File: src/rtl/score_ctrl_pkg.sv
// -----------------------------------------------------------------------------
// score_ctrl_pkg
// Shared definitions for the score controller and the score renderer:
//   - game FSM state encoding
//   - BCD nibble width
//   - default horizontal layout of the digit windows (shared with the renderer)
//   - width of the frame-tick prescaler
// -----------------------------------------------------------------------------
package score_ctrl_pkg;

  typedef enum logic [1:0] {
    ST_IDLE = 2'd0,
    ST_RUN  = 2'd1,
    ST_OVER = 2'd2
  } state_t;

  localparam int BCD_W = 4;

  // Renderer's fixed left edge and digit-to-digit spacing, in scaled columns.
  localparam int X0_DEFAULT    = 28;
  localparam int PITCH_DEFAULT = 5;

  // Prescaler width; large enough for TICK_DIV up to 63.
  localparam int TICK_W = 6;

endpackage

File: src/rtl/score_ctrl_bcd_counter.sv
// -----------------------------------------------------------------------------
// bcd_counter
// DIGITS-digit BCD incrementer with synchronous clear. It saturates at all-9s
// and never wraps.
// Ports:
//   clk    system clock
//   rst    synchronous active-high reset (value <= 0)
//   clr    synchronous clear, takes priority over inc
//   inc    add one to the count this cycle
//   value  current count, digit 0 in the low nibble
// -----------------------------------------------------------------------------
module bcd_counter
  import score_ctrl_pkg::*;
#(
  parameter int DIGITS = 5
) (
  input  logic                      clk,
  input  logic                      rst,
  input  logic                      clr,
  input  logic                      inc,
  output logic [BCD_W*DIGITS-1:0]   value
);

  localparam int VW = BCD_W * DIGITS;

  logic [VW-1:0] count_q;
  logic [VW-1:0] count_d;
  logic [VW-1:0] count_inc;
  logic          carry;
  logic          saturated;

  // Ripple increment: a digit at 9 rolls to 0 and passes the carry upward.
  always_comb begin
    // NOTE: every variable gets a default before any branch so no latch is inferred.
    count_inc = count_q;
    carry     = 1'b1;
    saturated = 1'b1;
    for (int i = 0; i < DIGITS; i++) begin
      if (count_q[i*BCD_W +: BCD_W] != 4'd9) begin
        saturated = 1'b0;
      end
      if (carry) begin
        if (count_q[i*BCD_W +: BCD_W] == 4'd9) begin
          count_inc[i*BCD_W +: BCD_W] = 4'd0;
        end else begin
          count_inc[i*BCD_W +: BCD_W] = count_q[i*BCD_W +: BCD_W] + 4'd1;
          carry                       = 1'b0;
        end
      end
    end
  end

  always_comb begin
    count_d = count_q;
    if (clr) begin
      count_d = '0;
    end else if (inc && !saturated) begin
      count_d = count_inc;
    end
  end

  always_ff @(posedge clk) begin
    // NOTE: sequential state uses non-blocking assignments so every register samples pre-edge values.
    if (rst) begin
      count_q <= '0;
    end else begin
      count_q <= count_d;
    end
  end

  assign value = count_q;

endmodule

File: src/rtl/score_ctrl.sv
// -----------------------------------------------------------------------------
// score_ctrl
// Game score controller for the single-digit score renderer.
//   - IDLE/RUN/OVER game FSM
//   - BCD score advanced every TICK_DIV frame pulses while running
//   - high score latched once per game, in the first OVER cycle
//   - per-frame display snapshot of score or high score
//   - time-shares the renderer across DIGITS windows starting at X0
// Ports:
//   clk, rst       clock and synchronous active-high reset
//   i_frame_start  one-cycle pulse per frame (vblank)
//   i_start        begin a new game
//   i_game_over    end the current game
//   i_show_hi      level: display the high score instead of the score
//   i_hpos         current pixel column (scaled by CONV)
//   o_num          BCD digit for the renderer
//   o_hpos         column remapped so the selected digit lands at X0
//   o_digit_en     column is inside an enabled (non-leading-zero) window
//   o_score        live score, BCD
//   o_hiscore      high score, BCD
//   o_running      FSM is in RUN
// -----------------------------------------------------------------------------
module score_ctrl
  import score_ctrl_pkg::*;
#(
  parameter int CONV     = 0,
  parameter int DIGITS   = 5,
  parameter int X0       = X0_DEFAULT,
  parameter int PITCH    = PITCH_DEFAULT,
  parameter int TICK_DIV = 6
) (
  input  logic                    clk,
  input  logic                    rst,
  input  logic                    i_frame_start,
  input  logic                    i_start,
  input  logic                    i_game_over,
  input  logic                    i_show_hi,
  input  logic [9:CONV]           i_hpos,
  output logic [3:0]              o_num,
  output logic [9:CONV]           o_hpos,
  output logic                    o_digit_en,
  output logic [BCD_W*DIGITS-1:0] o_score,
  output logic [BCD_W*DIGITS-1:0] o_hiscore,
  output logic                    o_running
);

  localparam int HW = 10 - CONV;
  localparam int SW = BCD_W * DIGITS;
  localparam logic [TICK_W-1:0] TICK_LAST = TICK_W'(TICK_DIV - 1);

  state_t             state_q;
  state_t             state_d;
  logic               start_ok;
  logic               over_ok;
  logic               frame_run;
  logic               score_tick;
  logic [TICK_W-1:0]  tick_q;
  logic               first_over_q;
  logic [SW-1:0]      score;
  logic [SW-1:0]      hiscore_q;
  logic [SW-1:0]      snap_q;

  // ---------------------------------------------------------------------------
  // Game FSM
  // ---------------------------------------------------------------------------
  always_comb begin
    state_d  = state_q;
    start_ok = 1'b0;
    over_ok  = 1'b0;
    case (state_q)
      ST_IDLE: begin
        if (i_start) begin
          state_d  = ST_RUN;
          start_ok = 1'b1;
        end
      end
      ST_RUN: begin
        if (i_game_over) begin
          state_d = ST_OVER;
          over_ok = 1'b1;
        end
      end
      ST_OVER: begin
        if (i_start) begin
          state_d  = ST_RUN;
          start_ok = 1'b1;
        end
      end
      default: state_d = ST_IDLE;
    endcase
  end

  always_ff @(posedge clk) begin
    if (rst) begin
      state_q <= ST_IDLE;
    end else begin
      state_q <= state_d;
    end
  end

  assign o_running = (state_q == ST_RUN);

  // ---------------------------------------------------------------------------
  // Frame prescaler and score. Game over beats a coincident frame pulse, so
  // the score seen on the RUN->OVER edge is final.
  // ---------------------------------------------------------------------------
  assign frame_run  = (state_q == ST_RUN) && i_frame_start && !i_game_over;
  assign score_tick = frame_run && (tick_q == TICK_LAST);

  always_ff @(posedge clk) begin
    if (rst) begin
      tick_q <= '0;
    end else if (start_ok) begin
      tick_q <= '0;
    end else if (frame_run) begin
      tick_q <= (tick_q == TICK_LAST) ? '0 : tick_q + TICK_W'(1);
    end
  end

  bcd_counter #(
    .DIGITS (DIGITS)
  ) u_score (
    .clk   (clk),
    .rst   (rst),
    .clr   (start_ok),
    .inc   (score_tick),
    .value (score)
  );

  // ---------------------------------------------------------------------------
  // High score: compared once, in the first OVER cycle. Valid BCD orders the
  // same as plain binary, so a straight unsigned compare is enough.
  // ---------------------------------------------------------------------------
  always_ff @(posedge clk) begin
    if (rst) begin
      first_over_q <= 1'b0;
    end else begin
      first_over_q <= over_ok;
    end
  end

  always_ff @(posedge clk) begin
    if (rst) begin
      hiscore_q <= '0;
    end else if (first_over_q && (score > hiscore_q)) begin
      hiscore_q <= score;
    end
  end

  // Display snapshot only moves at frame boundaries to avoid mid-frame tearing.
  always_ff @(posedge clk) begin
    if (rst) begin
      snap_q <= '0;
    end else if (i_frame_start) begin
      snap_q <= i_show_hi ? hiscore_q : score;
    end
  end

  assign o_score   = score;
  assign o_hiscore = hiscore_q;

  // ---------------------------------------------------------------------------
  // Digit windows: one comparator pair per window. Window 0 is the most
  // significant digit. seen_nz tracks whether any digit at or left of the
  // current window is non-zero, which drives leading-zero suppression.
  // ---------------------------------------------------------------------------
  logic [BCD_W-1:0] nib;
  logic [HW-1:0]    win_lo;
  logic [HW-1:0]    win_hi;
  logic             seen_nz;

  always_comb begin
    o_num      = 4'd0;
    o_hpos     = i_hpos;
    o_digit_en = 1'b0;
    nib        = '0;
    win_lo     = '0;
    win_hi     = '0;
    seen_nz    = 1'b0;
    for (int d = 0; d < DIGITS; d++) begin
      nib     = snap_q[(DIGITS-1-d)*BCD_W +: BCD_W];
      seen_nz = seen_nz | (nib != 4'd0);
      win_lo  = HW'(X0 + d * PITCH);
      win_hi  = HW'(X0 + (d + 1) * PITCH);
      if ((i_hpos >= win_lo) && (i_hpos < win_hi)) begin
        o_num      = nib;
        o_hpos     = i_hpos - HW'(d * PITCH);
        o_digit_en = seen_nz || (d == DIGITS - 1);
      end
    end
  end

endmodule

File: config.mk
export PLATFORM = ihp-sg13g2
export DESIGN_NAME = score_ctrl
export DESIGN_NICKNAME = d
export VERILOG_FILES = /design/src/rtl/score_ctrl_pkg.sv /design/src/rtl/score_ctrl_bcd_counter.sv /design/src/rtl/score_ctrl.sv
export SDC_FILE = /design/constraint.sdc
export NUM_CORES = 1
export LEC_CHECK = 0
export BUFFER_PORTS_ARGS = -buffer_cell sg13g2_buf_2
export CAP_MARGIN = 15
export CORE_ASPECT_RATIO = 2
export CORE_UTILIZATION = 63
export CTS_CLUSTER_SIZE = 4
export DETAILED_ROUTE_END_ITERATION = 8
export MAX_ROUTING_LAYER = Metal4
export PLACE_DENSITY_LB_ADDON = 0.3
export SLEW_MARGIN = 25
export SYNTH_ARGS = -nofsm -noshare
export SYNTH_HDL_FRONTEND = slang
export SYNTH_SLANG_ARGS = --single-unit
File: constraint.sdc
create_clock -name clk -period 2.17 [get_ports clk]
set_input_delay 0.3255 -clock clk [delete_from_list [all_inputs] [get_ports clk]]
set_output_delay 0.3255 -clock clk [all_outputs]
set_load 0.03 [all_outputs]
-- After elaboration in Yosys (flattened, before gate mapping)
Cells that the tools add are included.
- register bits after elaboration: 69
- bits of input ports: 16
- output and inout bits: 56
- word-level logic and storage cells: 114
- $add $sub $neg: 10
- magnitude comparators: 11
- equal/unequal tests: 15
- multiplexer cells: 39
- bitwise gates (word level): 4
- reductions and logical operators: 25
- operators by type and width (kind ; count):
    10-bit by 6-bit < comparator with 1-bit output, second input constant ; 5
    10-bit by 6-bit greater-or-equal comparator with 1-bit output, second input constant ; 4
    10-bit 2-to-1 mux ; 4
    4-bit 2-to-1 mux ; 10
    4-bit by 1-bit adder with 4-bit output, second input constant ; 5
    4-bit == test, second input constant ; 5
    20-bit greater-than comparator ; 1
    1-bit 2-to-1 mux ; 20
    20-bit 2-to-1 mux ; 1
    4-bit != test, second input constant ; 5
    10-bit by 4-bit subtractor with 10-bit output, second input constant ; 2
    4-bit nonzero test ; 4
    10-bit by 5-bit greater-or-equal comparator with 1-bit output, second input constant ; 1
    1-bit logical AND ; 10
    2-bit AND reduction ; 5
    10-bit by 3-bit subtractor with 10-bit output, second input constant ; 1
    10-bit by 5-bit subtractor with 10-bit output, second input constant ; 1
    6-bit by 1-bit adder with 6-bit output, second input constant ; 1
    6-bit by 3-bit == test with 1-bit output, second input constant ; 1
    6-bit 2-to-1 mux ; 1
    2-bit OR reduction ; 3
    2-bit 2-to-1 mux ; 2
    2-bit one-hot mux with 2 select lines ; 1
    1-bit OR ; 3
    other kinds (7) ; 8

-- Longest topological paths before layout
Gate-level depths: netlist of the first run.
- word-level depth: 9
- depth in mapped cells: 10
- depth with buffers taken out: 7

-- Hierarchy
From an unflattened synthesis of the first run, not the netlist that was laid out.
- cell total of the unflattened synthesis: 724
- area, all modules: 9378.5 µm²
- modules (own cells, without submodules) (module ; times used ; cells each ; area each (µm²) ; seq. area each (µm²)):
    score_ctrl ; 1 ; 585 ; 7273.8 ; 2400.5
    bcd_counter ; 1 ; 139 ; 2104.7 ; 979.8

-- Worst setup path after synthesis of the first run
No wires, ideal clock.
- path type: input to output
- start point: input port i_hpos[6] (netlist bit)
- end point: output port o_num[1]
- arrival time: 1312 ps
- setup slack: 532 ps
- cell stages on the path: 7
- buffers on the path: 1
- path through: nor4_1 > inv_1 > nor2_2 > and4_1 > buf_1 > a22oi_1 > nand3_1
- longest elaborated chain between the ends: 7
- elaborated cells between the ends (all ways): 20
- ends and longest elaborated chain (element ; RTL line ; text):
    from (decl) ; score_ctrl.sv:38 ; input logic [9:CONV] i_hpos,
    10-bit by 5-bit greater-or-equal comparator with 1-bit output or 10-bit by 6-bit < comparator with 1-bit output (tied branches) ; score_ctrl.sv:185 ; if ((i_hpos >= win_lo) && (i_hpos < win_hi)) begin
    1-bit logical AND ; score_ctrl.sv:185 ;
    4-bit 2-to-1 mux (4 in series) ; score_ctrl.sv:185 ;
    4-bit 2-to-1 mux (*) ; score_ctrl.sv:185 ;
    to (decl) ; score_ctrl.sv:39 ; output logic [3:0] o_num,
Mark *: on every way between the ends. The rest lies on a longest branch, timed or not.

-- Worst setup path in the final report of the first run
- start point: input port i_hpos[2] (netlist bit)
- end point: output port o_digit_en
- longest elaborated chain between the ends: 7
- elaborated cells between the ends (all ways): 20
- ends and longest elaborated chain (element ; RTL line ; text):
    10-bit by 5-bit greater-or-equal comparator with 1-bit output or 10-bit by 6-bit < comparator with 1-bit output (tied branches) ; score_ctrl.sv:185 ;
    1-bit logical AND ; score_ctrl.sv:185 ;
    1-bit 2-to-1 mux (4 in series) ; score_ctrl.sv:185 ;
    1-bit 2-to-1 mux (*) ; score_ctrl.sv:185 ;
    to (decl) ; score_ctrl.sv:41 ; output logic o_digit_en,
Marked as above.

==> results by group, run 1 <==
Run status
  • Status: finished, violations left
  • Failing checks: fanout limit

Clock tree
  • CTS tree: done
  • Clock Sink Count: 69
  • Worst-skew pair later-pin latency: 0.30 ns
  • CTS Buffer Depth: 2
  • TritonCTS buffer count: 17
  • Clock-pin slew on the worst setup and hold paths: 0.03 ns
  • Cts repair resizes: 0
  • Postcts setup bufs: 0
  • H-tree depth: 4
  • CTS Hold Buffers Added: 0
  • Root buf cell: buf_8

Setup path
  • CP Launch Type: primary input
  • CP endpoint kind: output port
  • Kind of critical path: in -> out
  • CP arrival: 1.52 ns
  • R2r startpoint: u_score.value[6]
  • Crit-path max FO: 5
  • FF-to-FF End: o_hiscore[19]
  • WP data required: 1.84 ns
  • R2R depth: 8
  • Register-to-register setup slack: 0.33 ns
  • Setup crit start: i_hpos[2]

STA
  • Period minus WS final: 1.84 ns
  • Final Cycle Share: 85.0%
  • Slew Viols, Final: 0
  • Worst-margin pin slew: 0.320 ns
  • Final Skew: 0.00853 ns
  • Setup_tns: 0 ns
  • Max-fanout violation count: 1
  • Final Hold Viols: 0
  • Slew HR: 87.3%
  • RSZ-0062 raised after global routing: false
  • Final setup vio count: 0
  • F_max: 0.542 GHz

Synth
  • Compound-cell area share of the yosys netlist: 9.71%
  • Prevailing post-synth register cell: dfrbpq_1
  • Yosys top cell by area: dfrbpq_1
  • Largest family of logic cells by synthesized area: simple AND/OR/NAND/NOR gates
  • Sequential area share after synthesis: 39.3%
  • Synth Cell Area: 0.00859 sq mm
  • XOR/XNOR share of the synthesized area: 5.41%
  • Post-synth top area share: 39.3%
  • Avg Inst Size Synth: 14.7 sq um
  • Yosys warns: 1
  • #FFs+latches synth: 69
  • Mux contribution to synthesized area: 6.15%
  • Cell variety after synth: 40
  • Syn Inst Count: 585
  • Simple-Gate Fraction of Synth Area: 30.1%
  • Synth area leaders: dfrbpq_1 (39%), nor2_1 (7.9%), mux2_1 (5.9%), nor2b_1 (4.1%), o21ai_1 (3.9%)

Placed design
  • GPL Wtd Cong: 0.643
  • IO buf count: 71
  • Post-Place Cell Area: 0.00941 sq mm
  • Dpl hpwl: 14,100 microns

Drt
  • DR WL Metal4: 1450 microns
  • Antenna viol nets, final: 0
  • Via count: 4,518
  • Vias/cell: 6.07
  • Detailed Routing Iterations Pass 1: 5
  • # DRC: 0
  • Routed WL: 17,900 microns
  • Metal3 WL: 5890 microns
  • Wire per inst: 24.0 microns
  • DR iter-0 viols: 349
  • Metal2 wire length: 10,500 microns

Cells and area
  • Fin area: 0.0102 sq mm
  • Area growth syn-to-layout: 18.9%
  • Ratio of cells with drive above 1 in the final layout: 14.8%
  • Ant. Diodes: 0
  • Fin nets: 751

Min path
  • Hold EP: first_over_q
  • HP Start: i_game_over
  • WHS Path Cells: 3
  • Hold WC Path Type: in -> reg

Floorplan
  • Ports: 72
  • Core area: 0.0133 sq mm
  • Tapcells: 0
  • Starting density of the core: 64.4%
  • Die Area: 0.0235 sq mm
  • Die Ht: 200 microns
  • Row cnt: 43
  • DIE WIDTH: 118 microns

Power
  • Pint: 2.91 mW
  • Switching Share: 16.3%
  • P_leak: 253 nW
  • Logic pwr share: 4.4%
  • Reg power frac: 50.5%
  • Psw: 0.568 mW
  • P per Cell Area: 341 mW/mm^2
  • VDD IR max: 8310 uV
  • Clock network power share: 45.1%

Job
  • Max-cap viol count: 0

Global route
  • Vias in the first global route: 4,230
  • Total global routing overflow: 0
  • Largest net degree at the start of global routing: 17
  • GR Util All Layers: 15.3%
  • Initial antenna violation count: 0
  • First-pass GRT wire length: 28,300 microns
[per-stage QoR]
step           instances  hold WS, ns  total power [mW]  setup slack [ns]  util (%)
2_1_floorplan        653        0.279              1.88             0.532         -
3_3_place_gp         716        0.301              1.91             0.401      70.5
3_5_place_dp         716        0.313              1.92             0.355      70.5
4_1_cts              744        0.229              3.49             0.350      76.6
5_1_grt              744        0.228              3.56             0.231      76.6
6_report             744        0.242              3.48             0.325      76.6
[cell usage after synthesis, types with 3 or more instances]
master and n:
nor3_2 3, nor2b_1 39, nor4_2 3, buf_1 28
buf_4 6, mux2_1 28, and2_1 4, nor4_1 12
nor2_1 94, buf_2 3, nand2b_1 19, a22oi_1 10
inv_1 27, dfrbpq_1 69, nor3_1 29, or2_1 3
a221oi_1 8, buf_8 11, xor2_1 13, a21oi_1 26
o21ai_1 37, and4_1 3, nand2_1 37, nand3_1 19
and4_2 3, a21o_1 3, inv_2 3, nand4_1 10
xnor2_1 19, nand3b_1 3
[area by class of cell]
cell class | instances | area [sq um]
repair buffers | 112 | 945
fillers | 617 | 3120
clock inverters | 11 | 59.9
flip-flops and latches | 69 | 3380
clock buffers | 17 | 749
multi-input cells | 436 | 4410
inverters | 30 | 169
tie cells | 69 | 501
[per-layer routing]
metal / up-vias / track usage, % / part of all wire, %
Metal1: 2265 / - / -
Metal3: 230 / 12.2 / 33
Metal2: 2023 / 33.3 / 59
Metal5: - / - / 0
Metal4: 0 / 1.55 / 8.1
[sequential cells by signal, summed over array words and instances (netlist names)]
| register | flops |
|---|---|
| tick_q | 6 |
| snap_q | 20 |
| o_hiscore | 20 |
| first_over_q | 1 |
| state_q | 2 |
| u_score.value | 20 |
[power by group through the flow]
stage	combinational, mW	sequential, mW	clock (mW)
2_1_floorplan	0.110	1.77	0
3_3_place_gp	0.142	1.77	0
3_5_place_dp	0.146	1.77	0
4_1_cts	0.148	1.76	1.59
5_1_grt	0.168	1.76	1.64
6_report	0.152	1.76	1.57
[worst max-delay path, stage by stage]
cell and delay, ns:
buf_2 0.07, nor3_1 0.26, nand3_1 0.14, a21oi_1 0.25, a21oi_1 0.12, a21oi_1 0.10, o21ai_1 0.08, nand2_1 0.04
buf_2 0.12
[cell usage in the layout, fill, tap and decap left out, types with 3 or more instances in the layout]
cell and count:
and4_1 3, and2_1 4, mux2_1 28, nand2b_1 19, nor3_1 29, nor3_2 3, dfrbpq_1 69, inv_1 38
or2_1 3, a221oi_1 8, nand3_1 19, nand4_1 10, buf_2 73, nand2_1 37, nor2_1 94, buf_16 16
nor4_1 12, xor2_1 13, o21ai_1 37, nor4_2 3, a22oi_1 10, nor2b_1 39, inv_2 3, and4_2 3
nand3b_1 3, xnor2_1 19, buf_1 39, tiehi 69, a21o_1 3, a21oi_1 26
[cell families (layout without fill, tap and decap cells)]
kind of cell | after synthesis | count (layout)
other | 1 | 69
XOR/XNOR | 32 | 32
AO/OA/AOI/OAI | 84 | 84
buffers and inverters | 79 | 170
multiplexers | 29 | 29
flip-flops | 69 | 69
AND/OR/NAND/NOR | 291 | 291
[worst max-delay path by stage]
stage / cells after the start / to / slack (ns)
floorplan: 7 / o_num[1] / 0.53
finish: 9 / o_digit_en / 0.33
global route: 9 / o_digit_en / 0.23
detailed placement: 9 / o_digit_en / 0.36
global placement: 9 / o_digit_en / 0.40
CTS: 9 / o_digit_en / 0.35
Power figures use the tool's default switching activity.
==> run 2: changes to the inputs <==
--- a/config.mk
+++ b/config.mk
@@ -8,7 +8,7 @@
 export BUFFER_PORTS_ARGS = -buffer_cell sg13g2_buf_2
 export CAP_MARGIN = 15
 export CORE_ASPECT_RATIO = 2
-export CORE_UTILIZATION = 63
+export CORE_UTILIZATION = 44
 export CTS_CLUSTER_SIZE = 4
 export DETAILED_ROUTE_END_ITERATION = 8
 export MAX_ROUTING_LAYER = Metal4
==> results by group, run 2 (synthesis results as in run 1) <==
Clock tree
  • Worst-skew pair later-pin latency: 0.29 ns
  • Cts repair resizes: 0
  • TritonCTS buffer count: 17
  • Postcts setup bufs: 0
  • CTS Hold Buffers Added: 0
  • CTS tree: done
  • H-tree depth: 4
  • Clock Sink Count: 69
  • CTS Buffer Depth: 2
  • Root buf cell: buf_8
  • Clock-pin slew on the worst setup and hold paths: 0.03 ns

Cells and area
  • Most frequent cells in the layout: nor2_1 (94), buf_2 (74), dfrbpq_1 (69), tiehi (69), nor2b_1 (39)
  • Reg area: 0.00338 sq mm
  • Layout fillers: 1,119
  • Commonest non-fill, non-tap cell in the layout: nor2_1
  • Area occupied by multi-input gates: 0.00441 sq mm
  • Area growth syn-to-layout: 18.9%
  • Fin nets: 750
  • Ant. Diodes: 0
  • Ratio of cells with drive above 1 in the final layout: 14.9%

Global route
  • Vias in the first global route: 4,037
  • Total global routing overflow: 0
  • First-pass GRT wire length: 27,000 microns
  • Initial antenna violation count: 0
  • Largest net degree at the start of global routing: 17
  • GR Util All Layers: 10.8%

Floorplan
  • DIE WIDTH: 134 microns
  • Core area: 0.0190 sq mm
  • Ports: 72
  • Die Ht: 233 microns
  • Starting density of the core: 45.3%
  • Die Area: 0.0311 sq mm
  • Tapcells: 0
  • Row cnt: 51

STA
  • Slew HR: 86.7%
  • Final Hold Viols: 0
  • Hold WS: 0.229 ns
  • F_max: 0.528 GHz
  • Final Cycle Share: 87.2%
  • RSZ-0062 raised after global routing: false
  • Max-fanout violation count: 1
  • Final Skew: 0.00332 ns
  • Slew Viols, Final: 0
  • Final setup vio count: 0
  • Setup_tns: 0 ns
  • Setup WS post-layout: 0.277 ns
  • Worst-margin pin slew: 0.334 ns
  • Period minus WS final: 1.89 ns

Setup path
  • CP arrival: 1.57 ns
  • Register-to-register setup slack: 0.35 ns
  • WP data required: 1.84 ns
  • CP endpoint kind: output port
  • Crit-path max FO: 7
  • CP Cell Sequence: buf_2 > nor4_1 > inv_1 > nor2_2 > and4_1 > a22oi_1 > nand3_1 > buf_2
  • Worst path max stage delay: 0.31 ns
  • Kind of critical path: in -> out
  • Slowest-stage cell, CP: nor4_1
  • CP Launch Type: primary input
  • Critical Path Most Common Cell: buf_2

Drt
  • Routed WL: 17,300 microns
  • Antenna viol nets, final: 0
  • Metal2 wire length: 10,000 microns
  • # DRC: 0
  • Detailed Routing Iterations Pass 1: 5
  • Via count: 4,309
  • Vias/cell: 5.80
  • DR WL Metal4: 1050 microns
  • DR iter-0 viols: 319
  • Wire per inst: 23.3 microns
  • Metal3 WL: 6240 microns

Power
  • P per Cell Area: 340 mW/mm^2
  • VDD IR max: 10,600 uV
  • P_leak: 591 nW
  • Total power: 3.47 mW

Placed design
  • Dpl hpwl: 14,000 microns
  • Setup slack at placement: 0.297 ns
  • GPL Wtd Cong: 0.625
  • IO buf count: 71

Run status
  • Failing checks: fanout limit
  • Status: finished, violations left

Min path
  • Hold WC Path Type: in -> reg

Job
  • Max-cap viol count: 0
==> run 2: cell count changes in the layout (fill, tap and decap cells not counted), sizes merged <==
cell,before,now
buf,129,128
==> run 2: layout make-up <==
class | instances | area share (%)
sequential | 69 | 33.1
timing repair buffer | 111 | 9.20
clock inverter | 11 | 0.586
tie | 69 | 4.90
multi-input combinational | 436 | 43.2
inverter | 30 | 1.65
clock buffer | 17 | 7.34
==> run 2: routing by layer <==
metal   up-vias  track usage, %  part of all wire, %
Metal1     2263               -                    -
Metal2     1891            21.9                   58
Metal3      155            9.79                   36
Metal4        0           0.849                  6.1
Metal5        -               -                    0
==> run 2: worst max-delay path: cells and delay by family <==
family,cells,cell delay (ns)
and+or+nand+nor,4,0.83
AOI/OAI and AO/OA,1,0.10
buffers and inverters,3,0.32
==> run 2: final timing paths <==
kind,from,to,cells past startpoint
worst max-delay path,i_hpos[6],o_num[3],8
worst min-delay path,i_game_over,first_over_q,3
worst max register to register,u_score.value[16],o_hiscore[12],8
worst min register to register,snap_q[2],snap_q[2],2
==> run 2: through the flow <==
stage / utilization (%) / instance area [sq um] / instances
4_1_cts: 53.8 / 10200 / 743
5_1_grt: 53.8 / 10200 / 743
3_5_place_dp: 49.6 / 9400 / 715
3_3_place_gp: 49.6 / 9400 / 715
6_report: 53.8 / 10200 / 743
2_1_floorplan: - / 9080 / 653
==> run 2: where the power goes <==
part	switching (mW)	internal, mW	total [mW]
clock network	0.451	1.12	1.57
logic	0.0998	0.0488	0.149
registers	0.0110	1.75	1.76
total	0.562	2.91	3.47
==> run 3: changes to the inputs <==
--- a/config.mk
+++ b/config.mk
@@ -16,4 +16,5 @@
 export SLEW_MARGIN = 25
 export SYNTH_ARGS = -nofsm -noshare
 export SYNTH_HDL_FRONTEND = slang
+export SYNTH_HIERARCHICAL = 1
 export SYNTH_SLANG_ARGS = --single-unit
==> results by group, run 3 <==
Global route
  • Initial antenna violation count: 0
  • Largest net degree at the start of global routing: 17
  • GR Util All Layers: 11.9%
  • Total global routing overflow: 0
  • Vias in the first global route: 4,896
  • First-pass GRT wire length: 32,200 microns

Power
  • VDD IR max: 10,200 uV
  • P_leak: 637 nW
  • P per Cell Area: 308 mW/mm^2

STA
  • Setup_tns: 0 ns
  • Final setup vio count: 0
  • Slew HR: 87.8%
  • Worst-margin pin slew: 0.306 ns
  • F_max: 0.523 GHz
  • Slew Viols, Final: 0
  • Final Cycle Share: 88.2%
  • Final Hold Viols: 0
  • Final Skew: 0.00569 ns
  • Period minus WS final: 1.91 ns
  • RSZ-0062 raised after global routing: false
  • Max-fanout violation count: 1

Drt
  • Routed WL: 20,400 microns
  • # DRC: 0
  • Vias/cell: 5.93
  • DR iter-0 viols: 475
  • Detailed Routing Iterations Pass 1: 5
  • Antenna viol nets, final: 0
  • Via count: 5,371
  • Wire per inst: 22.5 microns

Synth
  • Sequential area share after synthesis: 36.0%
  • Synth area leaders: dfrbpq_1 (36%), nor2_1 (7.9%), a22oi_1 (6.0%), nand2_1 (5.2%), nor2b_1 (5.1%)
  • Yosys top cell by area: dfrbpq_1
  • Yosys warns: 4
  • Cell variety after synth: 36
  • Post-synth top cells: nor2_1 (102), dfrbpq_1 (69), nand2_1 (67)
  • Avg Inst Size Synth: 13.0 sq um
  • #FFs+latches synth: 69
  • Prevailing post-synth register cell: dfrbpq_1
  • Syn Inst Count: 724
  • Post-synth top area share: 36.0%
  • Most numerous cell in the Yosys netlist: nor2_1
  • Synth Cell Area: 0.00938 sq mm

Clock tree
  • Postcts setup bufs: 0
  • Root buf cell: buf_8
  • Clock Sink Count: 69
  • Worst-skew pair later-pin latency: 0.30 ns
  • Cts repair resizes: 0
  • H-tree depth: 4
  • CTS Buffer Depth: 2
  • TritonCTS buffer count: 17
  • CTS tree: done
  • Clock-pin slew on the worst setup and hold paths: 0.03 ns
  • CTS Hold Buffers Added: 0

Cells and area
  • Commonest non-fill, non-tap cell in the layout: nor2_1
  • Area growth syn-to-layout: 20.9%
  • Fin nets: 912
  • Ratio of cells with drive above 1 in the final layout: 11.4%
  • Post-Route Utilization: 54.1%
  • Ant. Diodes: 0
  • Most frequent cells in the layout: nor2_1 (102), buf_2 (73), dfrbpq_1 (69), tiehi (69), nand2_1 (67)

Placed design
  • IO buf count: 71
  • GPL Wtd Cong: 0.644
  • Dpl hpwl: 16,400 microns

Setup path
  • CP Launch Type: primary input
  • Slowest-stage cell, CP: nor4_2
  • Kind of critical path: in -> out
  • WP data required: 1.84 ns
  • Worst path max stage delay: 0.32 ns
  • CP arrival: 1.59 ns
  • CP Cell Sequence: buf_2 > nor4_2 > nand2_2 > nor4_2 > o21ai_1 > a22oi_1 > nand2b_1 > buf_2
  • Crit-path max FO: 6
  • Worst Path Buf+Inv: 2
  • Cell family with most CP delay: simple AND/OR/NAND/NOR gates
  • CP endpoint kind: output port

Floorplan
  • Die Ht: 241 microns
  • Row cnt: 54
  • Starting density of the core: 44.7%
  • Ports: 72
  • DIE WIDTH: 138 microns
  • Die Area: 0.0334 sq mm
  • Tapcells: 0
  • Core area: 0.0210 sq mm

Run status
  • Failing checks: fanout limit
  • Status: finished, violations left

Job
  • Max-cap viol count: 0

Min path
  • Hold WC Path Type: in -> reg
==> run 3: cell types whose count changed in the layout (fill, tap and decap cells not counted), sizes merged, moves of 15 or more <==
cell and change:
nand2b +15, nor2b +15, a21oi +20, a22oi +42
nand2 +30, mux2 -27, buf +28
==> run 3: worst paths after layout <==
path                            slack (ns)  cells past startpoint           endpoint  startpoint
worst min register to register        0.31                      2          snap_q[3]   snap_q[3]
worst max-delay path                  0.26                      8         o_digit_en   i_hpos[9]
worst max register to register        0.38                      9  u_score/value[14]  state_q[0]
worst min-delay path                  0.23                      4         state_q[1]     i_start
==> run 3: cell families (layout without fill, tap and decap cells) <==
logic type	count (synthesis)	after routing	synth area share, %
DFF	69	69	36.0
and+or+nand+nor	367	367	34.3
xor gates and xnor gates	32	32	4.95
AOI/OAI and AO/OA	157	157	16.7
muxes	2	2	0.406
other	2	69	0.155
buffers and inverters	95	209	7.53
==> run 3: layout make-up <==
class	instances	area, sq um
inverter	42	229
clock inverter	11	59.9
multi-input combinational	558	5280
tie	69	501
sequential	69	3380
clock buffer	17	749
fill	1284	9630
timing repair buffer	139	1140
==> run 3: stage by stage <==
| step | hold WS [ns] | area, sq um | total power, mW | instances | setup slack, ns |
|---|---|---|---|---|---|
| finish | 0.233 | 11300 | 3.49 | 905 | 0.257 |
| global route | 0.229 | 11300 | 3.59 | 905 | 0.0917 |
| CTS | 0.224 | 11300 | 3.51 | 905 | 0.260 |
| detailed placement | 0.304 | 10500 | 1.92 | 877 | 0.207 |
| global placement | 0.304 | 10500 | 1.92 | 877 | 0.240 |
| floorplan | 0.284 | 9870 | 1.87 | 791 | 0.471 |
==> run 3: worst register-to-register path, stage by stage (launching register included) <==
cell and delay, ns:
dfrbpq_1 0.20, nand2b_1 0.11, nor3_1 0.16, and2_1 0.19, and2_1 0.16, nand2_1 0.19
or3_1 0.24, nor4_1 0.24, xnor2_1 0.14, nor2_1 0.05
==> run 3: power breakdown <==
group | switching [mW] | internal, mW
clock network | 0.460 | 1.12
logic | 0.103 | 0.0527
registers | 0.0102 | 1.75
total | 0.574 | 2.91
==> run 3: metal layers <==
layer | global-route usage (%) | up-vias | wire, microns
Metal3 | 10.2 | 269 | 6930
Metal4 | 0.590 | 0 | 1990
Metal1 | - | 2793 | -
Metal5 | - | - | 0
Metal2 | 25.5 | 2309 | 11500
